## config.mk

```make
export PLATFORM = ihp-sg13g2
export DESIGN_NAME = alu_mc_seq_flat
export DESIGN_NICKNAME = d
export VERILOG_FILES = /design/src/rtl/alu_pkg.sv /design/src/rtl/alu_mc_seq_if.sv /design/src/rtl/alu_div_seq.sv /design/src/rtl/alu_mc_seq.sv /design/src/flat_wrapper.sv
export SDC_FILE = /design/constraint.sdc
export NUM_CORES = 1
export LEC_CHECK = 0
export BUFFER_PORTS_ARGS = -buffer_cell sg13g2_buf_4
export CAP_MARGIN = 20
export CORE_AREA = 25 25 389 283
export CTS_BUF_LIST = sg13g2_buf_2 sg13g2_buf_4 sg13g2_buf_8
export DETAILED_ROUTE_END_ITERATION = 6
export DIE_AREA = 0 0 414 308
export PLACE_DENSITY_LB_ADDON = 0.15
export SLEW_MARGIN = 25
export SYNTH_ARGS = -nofsm -noshare
export SYNTH_HDL_FRONTEND = slang
export SYNTH_HIERARCHICAL = 1
export SYNTH_SLANG_ARGS = --single-unit
export TNS_END_PERCENT = 50
```

## constraint.sdc

```tcl
create_clock -name clk -period 7.3 [get_ports clk]
set_input_delay 0.73 -clock clk [delete_from_list [all_inputs] [get_ports clk]]
set_output_delay 0.73 -clock clk [all_outputs]
set_load 0.05 [all_outputs]
```

## src/rtl/alu_pkg.sv

```systemverilog
// Shared op encodings, FSM states and op-category decode for the multi-cycle ALU.
package alu_pkg;

  localparam logic [3:0] OP_ADD  = 4'b0000;
  localparam logic [3:0] OP_SUB  = 4'b0001;
  localparam logic [3:0] OP_MUL  = 4'b0010;
  localparam logic [3:0] OP_DIV  = 4'b0011;
  localparam logic [3:0] OP_AND  = 4'b0100;
  localparam logic [3:0] OP_OR   = 4'b0101;
  localparam logic [3:0] OP_NAND = 4'b0110;
  localparam logic [3:0] OP_NOR  = 4'b0111;
  localparam logic [3:0] OP_XOR  = 4'b1000;
  localparam logic [3:0] OP_XNOR = 4'b1001;
  localparam logic [3:0] OP_EQ   = 4'b1010;
  localparam logic [3:0] OP_GT   = 4'b1011;
  localparam logic [3:0] OP_LT   = 4'b1100;
  localparam logic [3:0] OP_SHR  = 4'b1101;
  localparam logic [3:0] OP_SHL  = 4'b1110;
  localparam logic [3:0] OP_NOP  = 4'b1111;

  typedef enum logic {
    ST_IDLE = 1'b0,
    ST_DIV  = 1'b1
  } state_t;

  typedef enum logic [2:0] {
    CL_ARITH,
    CL_LOGIC,
    CL_CMP,
    CL_SHIFT,
    CL_NONE
  } op_class_t;

  function automatic op_class_t op_class(input logic [3:0] op);
    if (op <= OP_DIV)       return CL_ARITH;
    else if (op <= OP_XNOR) return CL_LOGIC;
    else if (op <= OP_LT)   return CL_CMP;
    else if (op <= OP_SHL)  return CL_SHIFT;
    else                    return CL_NONE;
  endfunction

endpackage

```

## src/rtl/alu_mc_seq_if.sv

```systemverilog
// Operand/op input handshake and result/flag outputs of the multi-cycle ALU.
interface alu_mc_seq_if #(
  parameter int WIDTH = 16
);
  logic             in_valid;
  logic             in_ready;
  logic [WIDTH-1:0] A;
  logic [WIDTH-1:0] B;
  logic [3:0]       ALU_FUN;
  logic             out_valid;
  logic [WIDTH-1:0] ALU_OUT;
  logic             Carry_Flag;
  logic             Arith_Flag;
  logic             Logic_Flag;
  logic             CMP_Flag;
  logic             Shift_Flag;
  logic             Ovf_Flag;
  logic             Div0_Flag;

  modport master (
    output in_valid, A, B, ALU_FUN,
    input  in_ready, out_valid, ALU_OUT, Carry_Flag, Arith_Flag, Logic_Flag,
           CMP_Flag, Shift_Flag, Ovf_Flag, Div0_Flag
  );

  modport slave (
    input  in_valid, A, B, ALU_FUN,
    output in_ready, out_valid, ALU_OUT, Carry_Flag, Arith_Flag, Logic_Flag,
           CMP_Flag, Shift_Flag, Ovf_Flag, Div0_Flag
  );
endinterface

```

## src/rtl/alu_div_seq.sv

```systemverilog
// Iterative restoring divider: one quotient bit per cycle, WIDTH steps after start.
module alu_div_seq #(
  parameter int WIDTH = 16,
  parameter int CNT_W = $clog2(WIDTH + 1)
) (
  input  logic             clk,
  input  logic             rst_n,
  input  logic             start,
  input  logic [WIDTH-1:0] dividend,
  input  logic [WIDTH-1:0] divisor,
  output logic             done,
  output logic [WIDTH-1:0] quotient
);

  logic             busy;
  logic [CNT_W-1:0] cnt;
  logic [WIDTH-1:0] rem;
  logic [WIDTH-1:0] quo;
  logic [WIDTH-1:0] dsr;
  logic [WIDTH:0]   rem_sh;
  logic [WIDTH:0]   diff;
  logic [WIDTH-1:0] rem_nx;
  logic [WIDTH-1:0] quo_nx;

  // quo doubles as the dividend shift register; quotient bits enter at the LSB
  always_comb begin
    rem_sh = {rem, quo[WIDTH-1]};
    diff   = rem_sh - {1'b0, dsr};
    if (diff[WIDTH]) begin
      rem_nx = rem_sh[WIDTH-1:0];
      quo_nx = {quo[WIDTH-2:0], 1'b0};
    end else begin
      rem_nx = diff[WIDTH-1:0];
      quo_nx = {quo[WIDTH-2:0], 1'b1};
    end
  end

  // Final quotient is presented on the step edge itself so the caller can capture it there
  assign done     = busy && (cnt == CNT_W'(1));
  assign quotient = quo_nx;

  always_ff @(posedge clk or negedge rst_n) begin
    if (!rst_n) begin
      busy <= 1'b0;
      cnt  <= '0;
      rem  <= '0;
      quo  <= '0;
      dsr  <= '0;
    end else if (start) begin
      busy <= 1'b1;
      cnt  <= CNT_W'(WIDTH);
      rem  <= '0;
      quo  <= dividend;
      dsr  <= divisor;
    end else if (busy) begin
      rem <= rem_nx;
      quo <= quo_nx;
      cnt <= cnt - CNT_W'(1);
      if (cnt == CNT_W'(1)) busy <= 1'b0;
    end
  end

endmodule

```

## src/rtl/alu_mc_seq.sv

```systemverilog
// Multi-cycle ALU: single-cycle ops registered on accept, divide via iterative divider.
module alu_mc_seq
  import alu_pkg::*;
#(
  parameter int WIDTH = 16,
  parameter int CNT_W = $clog2(WIDTH + 1)
) (
  input  logic         clk,
  input  logic         rst_n,
  alu_mc_seq_if.slave  bus
);

  state_t           state;
  state_t           state_nx;
  op_class_t        cls;
  logic             accept;
  logic             div_start;
  logic             load_now;
  logic             div_done;
  logic [WIDTH-1:0] div_q;
  logic [WIDTH-1:0] res;
  logic             carry;
  logic             ovf;
  logic             div0;
  logic [WIDTH:0]   sum;
  logic [2*WIDTH-1:0] prod;

  alu_div_seq #(
    .WIDTH (WIDTH),
    .CNT_W (CNT_W)
  ) u_div (
    .clk      (clk),
    .rst_n    (rst_n),
    .start    (div_start),
    .dividend (bus.A),
    .divisor  (bus.B),
    .done     (div_done),
    .quotient (div_q)
  );

  always_ff @(posedge clk or negedge rst_n) begin
    if (!rst_n) state <= ST_IDLE;
    else        state <= state_nx;
  end

  always_comb begin
    state_nx = state;
    case (state)
      ST_IDLE: if (div_start) state_nx = ST_DIV;
      ST_DIV:  if (div_done)  state_nx = ST_IDLE;
      default: state_nx = ST_IDLE;
    endcase
  end

  // in_ready is gated by rst_n so it reads 0 throughout reset, not just after it
  always_comb begin
    bus.in_ready = rst_n && (state == ST_IDLE);
    accept       = bus.in_valid && bus.in_ready;
    div_start    = accept && (bus.ALU_FUN == OP_DIV) && (bus.B != '0);
    load_now     = accept && !div_start;
  end

  always_comb begin
    res   = '0;
    carry = 1'b0;
    ovf   = 1'b0;
    div0  = 1'b0;
    cls   = op_class(bus.ALU_FUN);
    sum   = {1'b0, bus.A} + {1'b0, bus.B};
    prod  = {{WIDTH{1'b0}}, bus.A} * {{WIDTH{1'b0}}, bus.B};
    case (bus.ALU_FUN)
      OP_ADD:  begin res = sum[WIDTH-1:0]; carry = sum[WIDTH]; end
      OP_SUB:  begin res = bus.A - bus.B; carry = (bus.A < bus.B); end
      OP_MUL:  begin res = prod[WIDTH-1:0]; ovf = |prod[2*WIDTH-1:WIDTH]; end
      OP_DIV:  begin res = '1; div0 = 1'b1; end
      OP_AND:  res = bus.A & bus.B;
      OP_OR:   res = bus.A | bus.B;
      OP_NAND: res = ~(bus.A & bus.B);
      OP_NOR:  res = ~(bus.A | bus.B);
      OP_XOR:  res = bus.A ^ bus.B;
      OP_XNOR: res = ~(bus.A ^ bus.B);
      OP_EQ:   res = (bus.A == bus.B) ? WIDTH'(1) : '0;
      OP_GT:   res = (bus.A > bus.B)  ? WIDTH'(2) : '0;
      OP_LT:   res = (bus.A < bus.B)  ? WIDTH'(3) : '0;
      OP_SHR:  res = bus.A >> 1;
      OP_SHL:  res = bus.A << 1;
      default: res = '0;
    endcase
  end

  always_ff @(posedge clk or negedge rst_n) begin
    if (!rst_n) begin
      bus.out_valid  <= 1'b0;
      bus.ALU_OUT    <= '0;
      bus.Carry_Flag <= 1'b0;
      bus.Arith_Flag <= 1'b0;
      bus.Logic_Flag <= 1'b0;
      bus.CMP_Flag   <= 1'b0;
      bus.Shift_Flag <= 1'b0;
      bus.Ovf_Flag   <= 1'b0;
      bus.Div0_Flag  <= 1'b0;
    end else begin
      bus.out_valid <= load_now || div_done;
      if (div_done) begin
        bus.ALU_OUT    <= div_q;
        bus.Carry_Flag <= 1'b0;
        bus.Arith_Flag <= 1'b1;
        bus.Logic_Flag <= 1'b0;
        bus.CMP_Flag   <= 1'b0;
        bus.Shift_Flag <= 1'b0;
        bus.Ovf_Flag   <= 1'b0;
        bus.Div0_Flag  <= 1'b0;
      end else if (load_now) begin
        bus.ALU_OUT    <= res;
        bus.Carry_Flag <= carry;
        bus.Arith_Flag <= (cls == CL_ARITH);
        bus.Logic_Flag <= (cls == CL_LOGIC);
        bus.CMP_Flag   <= (cls == CL_CMP);
        bus.Shift_Flag <= (cls == CL_SHIFT);
        bus.Ovf_Flag   <= ovf;
        bus.Div0_Flag  <= div0;
      end
    end
  end

endmodule

```

## src/flat_wrapper.sv

```systemverilog
// flat-port wrapper written by rule: the top's interface ports become plain ports
module alu_mc_seq_flat import alu_pkg::*;
#(
  parameter int WIDTH = 16,
  parameter int CNT_W = $clog2(WIDTH + 1)
)
  (clk, rst_n, bus_in_valid, bus_A, bus_B, bus_ALU_FUN, bus_in_ready, bus_out_valid, bus_ALU_OUT, bus_Carry_Flag, bus_Arith_Flag, bus_Logic_Flag, bus_CMP_Flag, bus_Shift_Flag, bus_Ovf_Flag, bus_Div0_Flag);
  alu_mc_seq_if #(.WIDTH(WIDTH)) bus_i ();
  input  logic clk;
  input  logic rst_n;
  input wire logic [$bits(bus_i.in_valid)-1:0] bus_in_valid;
  input wire logic [$bits(bus_i.A)-1:0] bus_A;
  input wire logic [$bits(bus_i.B)-1:0] bus_B;
  input wire logic [$bits(bus_i.ALU_FUN)-1:0] bus_ALU_FUN;
  output wire logic [$bits(bus_i.in_ready)-1:0] bus_in_ready;
  output wire logic [$bits(bus_i.out_valid)-1:0] bus_out_valid;
  output wire logic [$bits(bus_i.ALU_OUT)-1:0] bus_ALU_OUT;
  output wire logic [$bits(bus_i.Carry_Flag)-1:0] bus_Carry_Flag;
  output wire logic [$bits(bus_i.Arith_Flag)-1:0] bus_Arith_Flag;
  output wire logic [$bits(bus_i.Logic_Flag)-1:0] bus_Logic_Flag;
  output wire logic [$bits(bus_i.CMP_Flag)-1:0] bus_CMP_Flag;
  output wire logic [$bits(bus_i.Shift_Flag)-1:0] bus_Shift_Flag;
  output wire logic [$bits(bus_i.Ovf_Flag)-1:0] bus_Ovf_Flag;
  output wire logic [$bits(bus_i.Div0_Flag)-1:0] bus_Div0_Flag;
  assign bus_i.in_valid = bus_in_valid;
  assign bus_i.A = bus_A;
  assign bus_i.B = bus_B;
  assign bus_i.ALU_FUN = bus_ALU_FUN;
  assign bus_in_ready = bus_i.in_ready;
  assign bus_out_valid = bus_i.out_valid;
  assign bus_ALU_OUT = bus_i.ALU_OUT;
  assign bus_Carry_Flag = bus_i.Carry_Flag;
  assign bus_Arith_Flag = bus_i.Arith_Flag;
  assign bus_Logic_Flag = bus_i.Logic_Flag;
  assign bus_CMP_Flag = bus_i.CMP_Flag;
  assign bus_Shift_Flag = bus_i.Shift_Flag;
  assign bus_Ovf_Flag = bus_i.Ovf_Flag;
  assign bus_Div0_Flag = bus_i.Div0_Flag;
  alu_mc_seq #(.WIDTH(WIDTH), .CNT_W(CNT_W)) u_core (.clk(clk), .rst_n(rst_n), .bus(bus_i));
endmodule
```

=== Word level (Yosys, flattened, before mapping) ===
Cells that the tools add are included.

* Logic and storage cells: 107
* Register bits: 79

* Mux-type cells: 41
* Bitwise operators: 7
* Equal/unequal tests: 19
* Reduce and logical (&&, ||, !) cells: 14
* $mul: 1
* $add $sub $neg: 4
* $lt $le $gt $ge: 6

{| class="wikitable"
|+ Operator list
! operator !! count
|-
| $pmux W16 S15 || 1
|-
| $mux W16 || 7
|-
| $not A16 Y16 || 3
|-
| $mul A16 B16 Y32 || 1
|-
| $eq A4 B4 Y1 const B || 7
|-
| $mux W1 || 23
|-
| $add A16 B16 Y17 || 1
|-
| $sub A17 B16 Y17 || 1
|-
| $and A16 B16 Y16 || 1
|-
| $eq A16 B16 Y1 || 1
|-
| $eq A4 B3 Y1 const B || 4
|-
| $gt A16 B16 Y1 || 1
|-
| $lt A16 B16 Y1 || 1
|-
| $or A16 B16 Y16 || 1
|-
| $reduce_bool A16 Y1 || 1
|-
| $reduce_or A16 Y1 || 1
|-
| $sub A16 B16 Y16 || 1
|-
| $xor A16 B16 Y16 || 1
|-
| $le A4 B4 Y1 const B || 3
|-
| $mux W3 || 4
|-
| $mux W5 || 2
|-
| $eq A4 B2 Y1 const B || 2
|-
| $eq A3 B2 Y1 const B || 2
|-
| $logic_and A1 B1 Y1 || 6
|-
| 13 further kinds || 16
|}

=== Logic depth before layout (Yosys ltp) ===
Gate-level depths: netlist of the first run.

* Word-level depth: 9
* Gate-level depth with buffers: 34
* Mapped depth without buffers: 23

=== Hierarchy ===
Netlist of the first run, hierarchy kept.

{| class="wikitable"
|+ By module, submodules not included
! module !! instances !! seq. area each (µm²) !! area an instance (µm²) !! cells each
|-
| alu_mc_seq || 1 || 1224.7 || 29526.0 || 2847
|-
| alu_div_seq || 1 || 2645.4 || 7166.6 || 501
|}

=== Worst setup path before layout of the first run ===
Ideal clock, no wire load.

* Kind: input to register
* Start: input bus_A[10]
* End: register, netlist name u_core/bus.Ovf_Flag
* Setup slack: 3.060 ns
* Buffers on the path: 8
* Setup time: 0.125 ns
* Arrival: 4.115 ns
* Cell stages on the path: 31
* Path through: buf_4 -> nand2_2 -> xor2_1 -> xor2_1 -> o21ai_1 -> buf_4 -> a21o_1 -> buf_4 -> nand3_1 -> nand3_1 -> buf_4 -> nand3_1 -> and2_1 -> buf_2 -> a221oi_1 -> xor2_1 -> and2_1 -> a221oi_1 -> buf_4 -> a21oi_1 -> nor4_2 -> nand2b_1 -> buf_4 -> a221oi_1 -> o21ai_1 -> a21o_1 -> buf_1 -> xor2_1 -> or4_1 -> a21oi_2 -> a22oi_1

* Word-level cells in the longest chain between the ends: 5

{| class="wikitable"
|+ RTL lines
! what !! line !! RTL
|-
| start: declaration || flat_wrapper.sv:12 || <nowiki>input wire logic [$bits(bus_i.A)-1:0] bus_A;</nowiki>
|-
| $mul A16 B16 Y32 || alu_mc_seq.sv:70 || <nowiki>prod = {{WIDTH{1'b0}}, bus.A} * {{WIDTH{1'b0}}, bus.B};</nowiki>
|-
| $reduce_or A16 Y1 || alu_mc_seq.sv:74 || <nowiki>OP_MUL: begin res = prod[WIDTH-1:0]; ovf = |prod[2*WIDTH-1:WIDTH]; end</nowiki>
|-
| $mux W1 || alu_mc_seq.sv:71 || <nowiki>case (bus.ALU_FUN)</nowiki>
|-
| $mux W1 || alu_mc_seq.sv:113 || <nowiki>end else if (load_now) begin</nowiki>
|-
| $mux W1 || alu_mc_seq.sv:104 || <nowiki>if (div_done) begin</nowiki>
|}

Every way passes these cells. The select of a mux whose other input is x is not followed.
A chain may end at the register's enable or synchronous reset.

=== Final worst setup path of the first run ===
* Start: input bus_B[6]
* End: register, netlist name u_core/bus.Ovf_Flag

* Word-level cells in the longest chain between the ends: 5
* Elaborated cells on any way between the ends: 10
* Those cells by class: 1 x mul; 3 x mux; 6 x reduce/logical

{| class="wikitable"
|+ RTL lines
! what !! line !! RTL
|-
| start: declaration || flat_wrapper.sv:13 || <nowiki>input wire logic [$bits(bus_i.B)-1:0] bus_B;</nowiki>
|-
| $mul A16 B16 Y32 or $reduce_bool A16 Y1 (tied branches) || alu_mc_seq.sv:70, alu_mc_seq.sv:59 ||
|-
| $reduce_or A16 Y1 or $logic_and A1 B1 Y1 (tied branches) || alu_mc_seq.sv:74, alu_mc_seq.sv:59 ||
|-
| $mux W1 or $logic_not A1 Y1 (tied branches) || alu_mc_seq.sv:71, alu_mc_seq.sv:60 ||
|-
| $mux W1 or $logic_and A1 B1 Y1 (tied branches) || alu_mc_seq.sv:113, alu_mc_seq.sv:60 ||
|-
| $mux W1 or $reduce_bool A2 Y1 (tied branches) || n/a ||
|}

Parallel ways exist; a longest one is shown, timed or not. The select of a mux whose other input is x is not followed.

==> results of run 1 <==
stage by stage:
stage / setup WS (ns) / hold slack [ns] / area, um^2 / util (%)
CTS: 1.83 / 0.296 / 36000 / 39.1
finish: 1.77 / 0.294 / 36000 / 39.1
global route: 1.39 / 0.312 / 36000 / 39.1
global placement: 1.73 / 0.281 / 35600 / 38.7
detailed placement: 1.58 / 0.288 / 35600 / 38.7
floorplan: 3.06 / 0.268 / 36700 / -
flip-flops by register name (all words and copies together), names as in the netlist, 5 cells and up:
name	cells
u_core/bus.ALU_OUT	16
u_core/u_div/dsr	16
u_core/u_div/rem	16
u_core/u_div/quo	16
u_core/u_div/cnt	5
worst max path at each step:
stage	start	end	slack, ns	cells past startpoint
after floorplan	bus_A[10]	u_core/bus.Ovf_Flag$_DFFE_PN0P_	3.06	31
after global placement	bus_B[6]	u_core/bus.Ovf_Flag$_DFFE_PN0P_	1.73	28
after detailed placement	bus_B[6]	u_core/bus.Ovf_Flag$_DFFE_PN0P_	1.58	28
after CTS	bus_B[6]	u_core/bus.Ovf_Flag$_DFFE_PN0P_	1.83	28
after global routing	bus_B[6]	u_core/bus.Ovf_Flag$_DFFE_PN0P_	1.39	28
final	bus_B[6]	u_core/bus.Ovf_Flag$_DFFE_PN0P_	1.77	28
cells by family (layout without fill, tap and decap cells):
kind of cell | count (synthesis) | in the layout | synth area share (%)
AND/OR/NAND/NOR | 1442 | 1442 | 33.5
XOR/XNOR | 485 | 485 | 19.2
buffers and inverters | 471 | 433 | 11.9
AO/OA/AOI/OAI | 837 | 837 | 23.1
flip-flops | 79 | 79 | 10.5
multiplexers | 34 | 34 | 1.81
layer usage:
layer / vias to the layer above / share of wire (%) / track usage [%]
Metal1: 11200 / - / -
Metal5: - / 0.81 / 0.188
Metal2: 10200 / 45 / 20.1
Metal4: 29 / 3.6 / 0.139
Metal3: 657 / 51 / 17.6
layout make-up:
class,count,area [um^2],area share (%)
Inverter,113,626,1.74
Sequential cell,79,3870,10.7
Timing Repair Buffer,302,2650,7.36
Clock buffer,17,401,1.11
Clock inverter,1,5.44,0.0151
Multi-Input combinational cell,2798,28500,79.0
report_power, final:
part           switching [mW]  total, mW  internal, mW
logic                    3.12       5.01          1.89
registers               0.117      0.951         0.834
clock network           0.124      0.297         0.170
total                    3.36       6.26          2.90
tightest hold or removal path: stages (launching register included):
cell      delay, ns
dfrbpq_1       0.18
inv_1          0.03
a21oi_1        0.05
cells in the mapped netlist (6+ instances only):
cell type,instances,area (um^2)
a22oi_1,97,1050
xor2_1,129,1870
a21oi_2,11,160
mux2_1,28,508
or3_1,15,191
and3_1,21,267
buf_1,225,1630
nor2_1,241,1750
a21o_1,81,1030
buf_2,55,499
nand2b_1,88,798
nand4_1,65,708
inv_1,107,582
nand3_1,95,862
nand3b_1,21,267
nor4_1,29,316
buf_4,34,494
inv_2,6,43.5
nor2b_1,68,617
a221oi_1,68,987
and4_1,12,174
or2_1,77,699
a21oi_1,214,1940
o21ai_1,366,3320
xnor2_1,356,5170
buf_8,41,967
dfrbpq_1,79,3870
and2_1,114,1030
nand2_1,506,3670
nor3_1,73,662
layout by cell type, fill, tap and decap left out, types with 3 or more instances in the layout:
master    synthesis  layout
a21o_1           81      81
a21oi_1         214     214
a21oi_2          11      11
a221oi_1         68      68
a22oi_1          97      97
and2_1          114     114
and3_1           21      21
and4_1           12      12
buf_1           225     238
buf_4            34      63
buf_8            41      17
dfrbpq_1         79      79
inv_1           107     108
inv_2             6       6
mux2_1           28      28
mux2_2            4       4
nand2_1         506     506
nand2_2           3       3
nand2b_1         88      88
nand3_1          95      95
nand3b_1         21      21
nand4_1          65      65
nor2_1          241     241
nor2_2            3       3
nor2b_1          68      68
nor3_1           73      73
nor4_1           29      29
nor4_2            5       5
o21ai_1         366     366
or2_1            77      77
or3_1            15      15
xnor2_1         356     356
xor2_1          129     129
==> impl_metrics.json, run 1 <==
{
  "metal3_wirelength_um": 48500,
  "fanout_violations": 1,
  "dieArea_mm2": 0.128,
  "critPathBufInv": 6,
  "dp_hpwl_um": 80200,
  "crit_family": "compound AO/OA/AOI/OAI gates",
  "ir_worst_vdd_v": 0.0117,
  "clk_pin_slew_ns": 0.04,
  "drc": 0,
  "drive_gt1_share_pct": 3.53,
  "die_x_um": 414,
  "crit_top_cell": "o21ai_1",
  "regToRegEndpoint": "u_core/u_div/rem[7]$_DFFE_PN0P_",
  "top_level_ports": 64,
  "chipHeight_um": 308,
  "wl_metal4_um": 3430,
  "clockBufferDepth": 2,
  "port_buffers": 63,
  "grt_pass1_wl_um": 146000,
  "period_needed_ns": 5.53,
  "grt_pass1_vias": 21500,
  "drtIter0Drc": 1356,
  "stdcell_count": 3310,
  "cts_setup_buffers": 0,
  "fin_skew_ns": 0.0125,
  "violations": "fanout limit",
  "syn_avg_cell_area_um2": 11.0,
  "clock_latency_ns": 0.24,
  "slowest_stage": "a221oi_1",
  "first_pass_iters": 5,
  "cts.repair.resized": 0,
  "vias_per_cell": 6.68,
  "drt-total-wl_um": 95300,
  "vias": 22100,
  "ys_warn_count": 5,
  "setup_viol": 0,
  "grt_max_degree": 17,
  "final-hold-violation-count": 0,
  "slew_viol_final": 0,
  "relSlewSlack_pct": 79.9,
  "max_freq_ghz": 0.181,
  "rows": 67,
  "synth_nets": 3387,
  "hold_path_end": "u_core/bus.ALU_OUT[9]$_DFFE_PN0P_",
  "whs_path_depth": 2,
  "num_antenna_cells": 0,
  "gr-total-overflow": 0,
  "rr_worst_depth": 13,
  "r2r_start": "u_core/u_div/dsr[0]$_DFFE_PN0P_",
  "root_buffer": "buf_8",
  "power_density_mw_per_mm2": 174,
  "fill_cells": 6161,
  "tightestPinTransition_ns": 0.505,
  "ys_types": 40,
  "gp_congestion": 0.536,
  "cp_data_arrival_time_ns": 5.65,
  "period_share_pct": 75.7,
  "netlist_area_mm2": 0.0367,
  "grt_util_all_layers_pct": 9.48,
  "start_util_pct": 39.9,
  "power_mw": 6.26,
  "metal2Wirelength_um": 42600,
  "ant_nets": 0,
  "worst_path_largest_cell_delay_ns": 0.44,
  "cts_made_buffers": 17,
  "drv_cap": 0,
  "core_mm2": 0.0920,
  "worstSetupStartpointType": "primary input",
  "ys_seq_elements": 79,
  "rsz0062_at_grt": "no",
  "status": "finished with violations",
  "holdCritStartpoint": "u_core/bus.ALU_OUT[9]$_DFFE_PN0P_",
  "setup_tns_ns": 0,
  "hold_buffers": 0,
  "leakage_nw": 3610,
  "cts.sinks": 79,
  "hold_path_class": "reg -> reg",
  "tapcell.inserted": 0,
  "antenna_found_initial": 0,
  "placedCellCount": 3292,
  "endpoint_kind": "register",
  "synth-seq-area-share_pct": 10.5,
  "synthCells": 3348,
  "area_growth_pct": -1.83,
  "regToRegSetupSlack_ns": 4.45,
  "crit_type": "in -> reg",
  "final_nets": 3350,
  "cts_tree": "built",
  "ys.flop_type": "dfrbpq_1",
  "crit_fanout": 8,
  "worst_ep_required_time_ns": 7.42,
  "wire_per_inst_um": 28.8,
  "ctsHtreeMaxLevel": 4
}
Power figures use the tool's default switching activity.
==> run 2: changes to the inputs <==
--- a/config.mk
+++ b/config.mk
@@ -5,12 +5,13 @@
 export SDC_FILE = /design/constraint.sdc
 export NUM_CORES = 1
 export LEC_CHECK = 0
+export ABC_AREA = 1
 export BUFFER_PORTS_ARGS = -buffer_cell sg13g2_buf_4
 export CAP_MARGIN = 20
-export CORE_AREA = 25 25 389 283
+export CORE_AREA = 25 25 349 255
 export CTS_BUF_LIST = sg13g2_buf_2 sg13g2_buf_4 sg13g2_buf_8
 export DETAILED_ROUTE_END_ITERATION = 6
-export DIE_AREA = 0 0 414 308
+export DIE_AREA = 0 0 374 280
 export PLACE_DENSITY_LB_ADDON = 0.15
 export SLEW_MARGIN = 25
 export SYNTH_ARGS = -nofsm -noshare
==> constraint.sdc (replaced) <==
create_clock -name clk -period 5.4 [get_ports clk]
set_input_delay 0.54 -clock clk [delete_from_list [all_inputs] [get_ports clk]]
set_output_delay 0.54 -clock clk [all_outputs]
set_load 0.05 [all_outputs]
==> impl_metrics.json, run 2 <==
{
  "synthCells": 2810,
  "final_cell_mix": "601 x nand2_1, 361 x inv_1, 245 x nor2_1, 239 x xnor2_1, 193 x a21oi_1",
  "clock_latency_ns": 0.23,
  "wire_per_inst_um": 25.5,
  "port_buffers": 63,
  "slew_viol_final": 0,
  "relSlewSlack_pct": 75.4,
  "ir_worst_vdd_v": 0.0236,
  "drc": 0,
  "first_pass_iters": 5,
  "antenna_found_initial": 0,
  "clockBufferDepth": 2,
  "gp_congestion": 0.508,
  "ys.flop_type": "dfrbpq_1",
  "crit_top_cell": "xnor2_1",
  "period_needed_ns": 4.42,
  "root_buffer": "buf_8",
  "syn_avg_cell_area_um2": 10.4,
  "ant_nets": 0,
  "yosys.area.top_type_share_pct": 15.0,
  "synth-seq-area-share_pct": 13.3,
  "leakage_nw": 2810,
  "final_common_cell": "nand2_1",
  "fanout_violations": 1,
  "metal2Wirelength_um": 33500,
  "worst_ep_required_time_ns": 5.52,
  "setup_tns_ns": 0,
  "endpoint_kind": "register",
  "period_share_pct": 81.8,
  "die_x_um": 374,
  "drive_gt1_share_pct": 7.28,
  "worstSetupStartpointType": "primary input",
  "grt_max_degree": 17,
  "hold_buffers": 0,
  "crit_type": "in -> reg",
  "status": "finished with violations",
  "ctsHtreeMaxLevel": 4,
  "crit_fanout": 8,
  "cts_made_buffers": 17,
  "dieArea_mm2": 0.105,
  "power_density_mw_per_mm2": 236,
  "crit_family": "simple AND/OR/NAND/NOR gates",
  "setup_viol": 0,
  "max_freq_ghz": 0.226,
  "rsz0062_at_grt": "no",
  "worst_path_largest_cell_delay_ns": 0.27,
  "netlist_area_mm2": 0.0291,
  "cp_data_arrival_time_ns": 4.54,
  "cts.repair.resized": 0,
  "ys_seq_elements": 79,
  "cts_setup_buffers": 0,
  "metal3_wirelength_um": 37600,
  "slowest_stage": "buf_1",
  "yosysTopAreaCell": "nand2_1",
  "synth_nets": 2849,
  "grt_pass1_vias": 17400,
  "ys_types": 36,
  "ys_warn_count": 5,
  "rows": 60,
  "grt_util_all_layers_pct": 9.14,
  "drv_cap": 0,
  "gr-total-overflow": 0,
  "dp_hpwl_um": 62300,
  "grt_pass1_wl_um": 114000,
  "num_antenna_cells": 0,
  "cts.sinks": 79,
  "synth.most_common_cell": "nand2_1",
  "power_mw": 7.00,
  "clk_pin_slew_ns": 0.03,
  "start_util_pct": 39.7,
  "critPathBufInv": 3,
  "hold_slack_ns": 0.293,
  "top_level_ports": 64,
  "regToRegSetupSlack_ns": 3.11,
  "vias_per_cell": 6.03,
  "drt-total-wl_um": 73500,
  "multi_input_area_mm2": 0.0216,
  "area_growth_pct": 2.01,
  "vias": 17400,
  "hold_path_class": "reg -> reg",
  "regArea_mm2": 0.00387,
  "fin_skew_ns": 0.00565,
  "chipHeight_um": 280,
  "core_mm2": 0.0734,
  "final-hold-violation-count": 0,
  "synth_top_cells_by_area": "nand2_1 15%, dfrbpq_1 13%, xnor2_1 12%",
  "tapcell.inserted": 0,
  "final_nets": 2925,
  "tightestPinTransition_ns": 0.616,
  "wl_metal4_um": 2260,
  "violations": "fanout limit",
  "fill_cells": 4961,
  "drtIter0Drc": 1097,
  "cts_tree": "built",
  "synth_common_cells": "601 x nand2_1, 360 x inv_1, 245 x nor2_1, 239 x xnor2_1, 193 x a21oi_1"
}
==> run 2: metrics by stage <==
stage               std cells  utilization, %  cell area (um^2)  worst slack, ns
finish                   2885            40.5             29700            0.983
global route             2885            40.5             29700            0.461
CTS                      2885            40.5             29700            0.899
detailed placement       2867            39.9             29300            0.681
global placement         2867            39.9             29300            0.757
floorplan                2810               -             29100             1.80
==> run 2: final cells by class <==
cell class	instances	share of cell area (%)
clock buffer	17	1.35
inverter	370	6.87
multi-input combinational	2233	72.7
sequential	79	13.0
timing repair buffer	185	6.07
clock inverter	1	0.0183
==> run 2: power by group <==
part	switching, mW	internal (mW)	total (mW)
logic	3.22	2.14	5.36
clock network	0.171	0.230	0.403
registers	0.122	1.12	1.24
==> run 2: path summary, 6_finish.rpt <==
check / start / end / depth (start not counted)
min in group asynchronous: rst_n / u_core/bus.ALU_OUT[6]$_DFFE_PN0P_ / 1
max in group asynchronous: rst_n / u_core/u_div/quo[1]$_DFFE_PN0P_ / 4
worst max-delay path: bus_B[5] / u_core/bus.Ovf_Flag$_DFFE_PN0P_ / 35
worst max register to register: u_core/u_div/quo[15]$_DFFE_PN0P_ / u_core/bus.ALU_OUT[0]$_DFFE_PN0P_ / 24
worst min-delay path: u_core/u_div/rem[10]$_DFFE_PN0P_ / u_core/u_div/rem[10]$_DFFE_PN0P_ / 2
worst min register to register: u_core/u_div/rem[10]$_DFFE_PN0P_ / u_core/u_div/rem[10]$_DFFE_PN0P_ / 2
==> run 2: cell families after synthesis <==
kind of cell / count (synthesis) / synth area share (%)
xor+xnor: 407 / 20.3
flops: 79 / 13.3
mux: 5 / 0.311
compound gates: 432 / 14.3
simple gates: 1389 / 39.2
buf+inv: 498 / 12.6
==> run 2: tightest hold or removal path, cell delays in order, from the launching register on <==
cell      delay (ns)
dfrbpq_1        0.18
nand2_1         0.04
nand2_1         0.04
==> run 2: metal layers <==
metal	part of all wire (%)	track usage [%]	up-vias
Metal1	-	-	9006
Metal2	46	19.5	7954
Metal3	51	17.2	434
Metal4	3.1	0.0938	13
Metal5	0.16	0	-
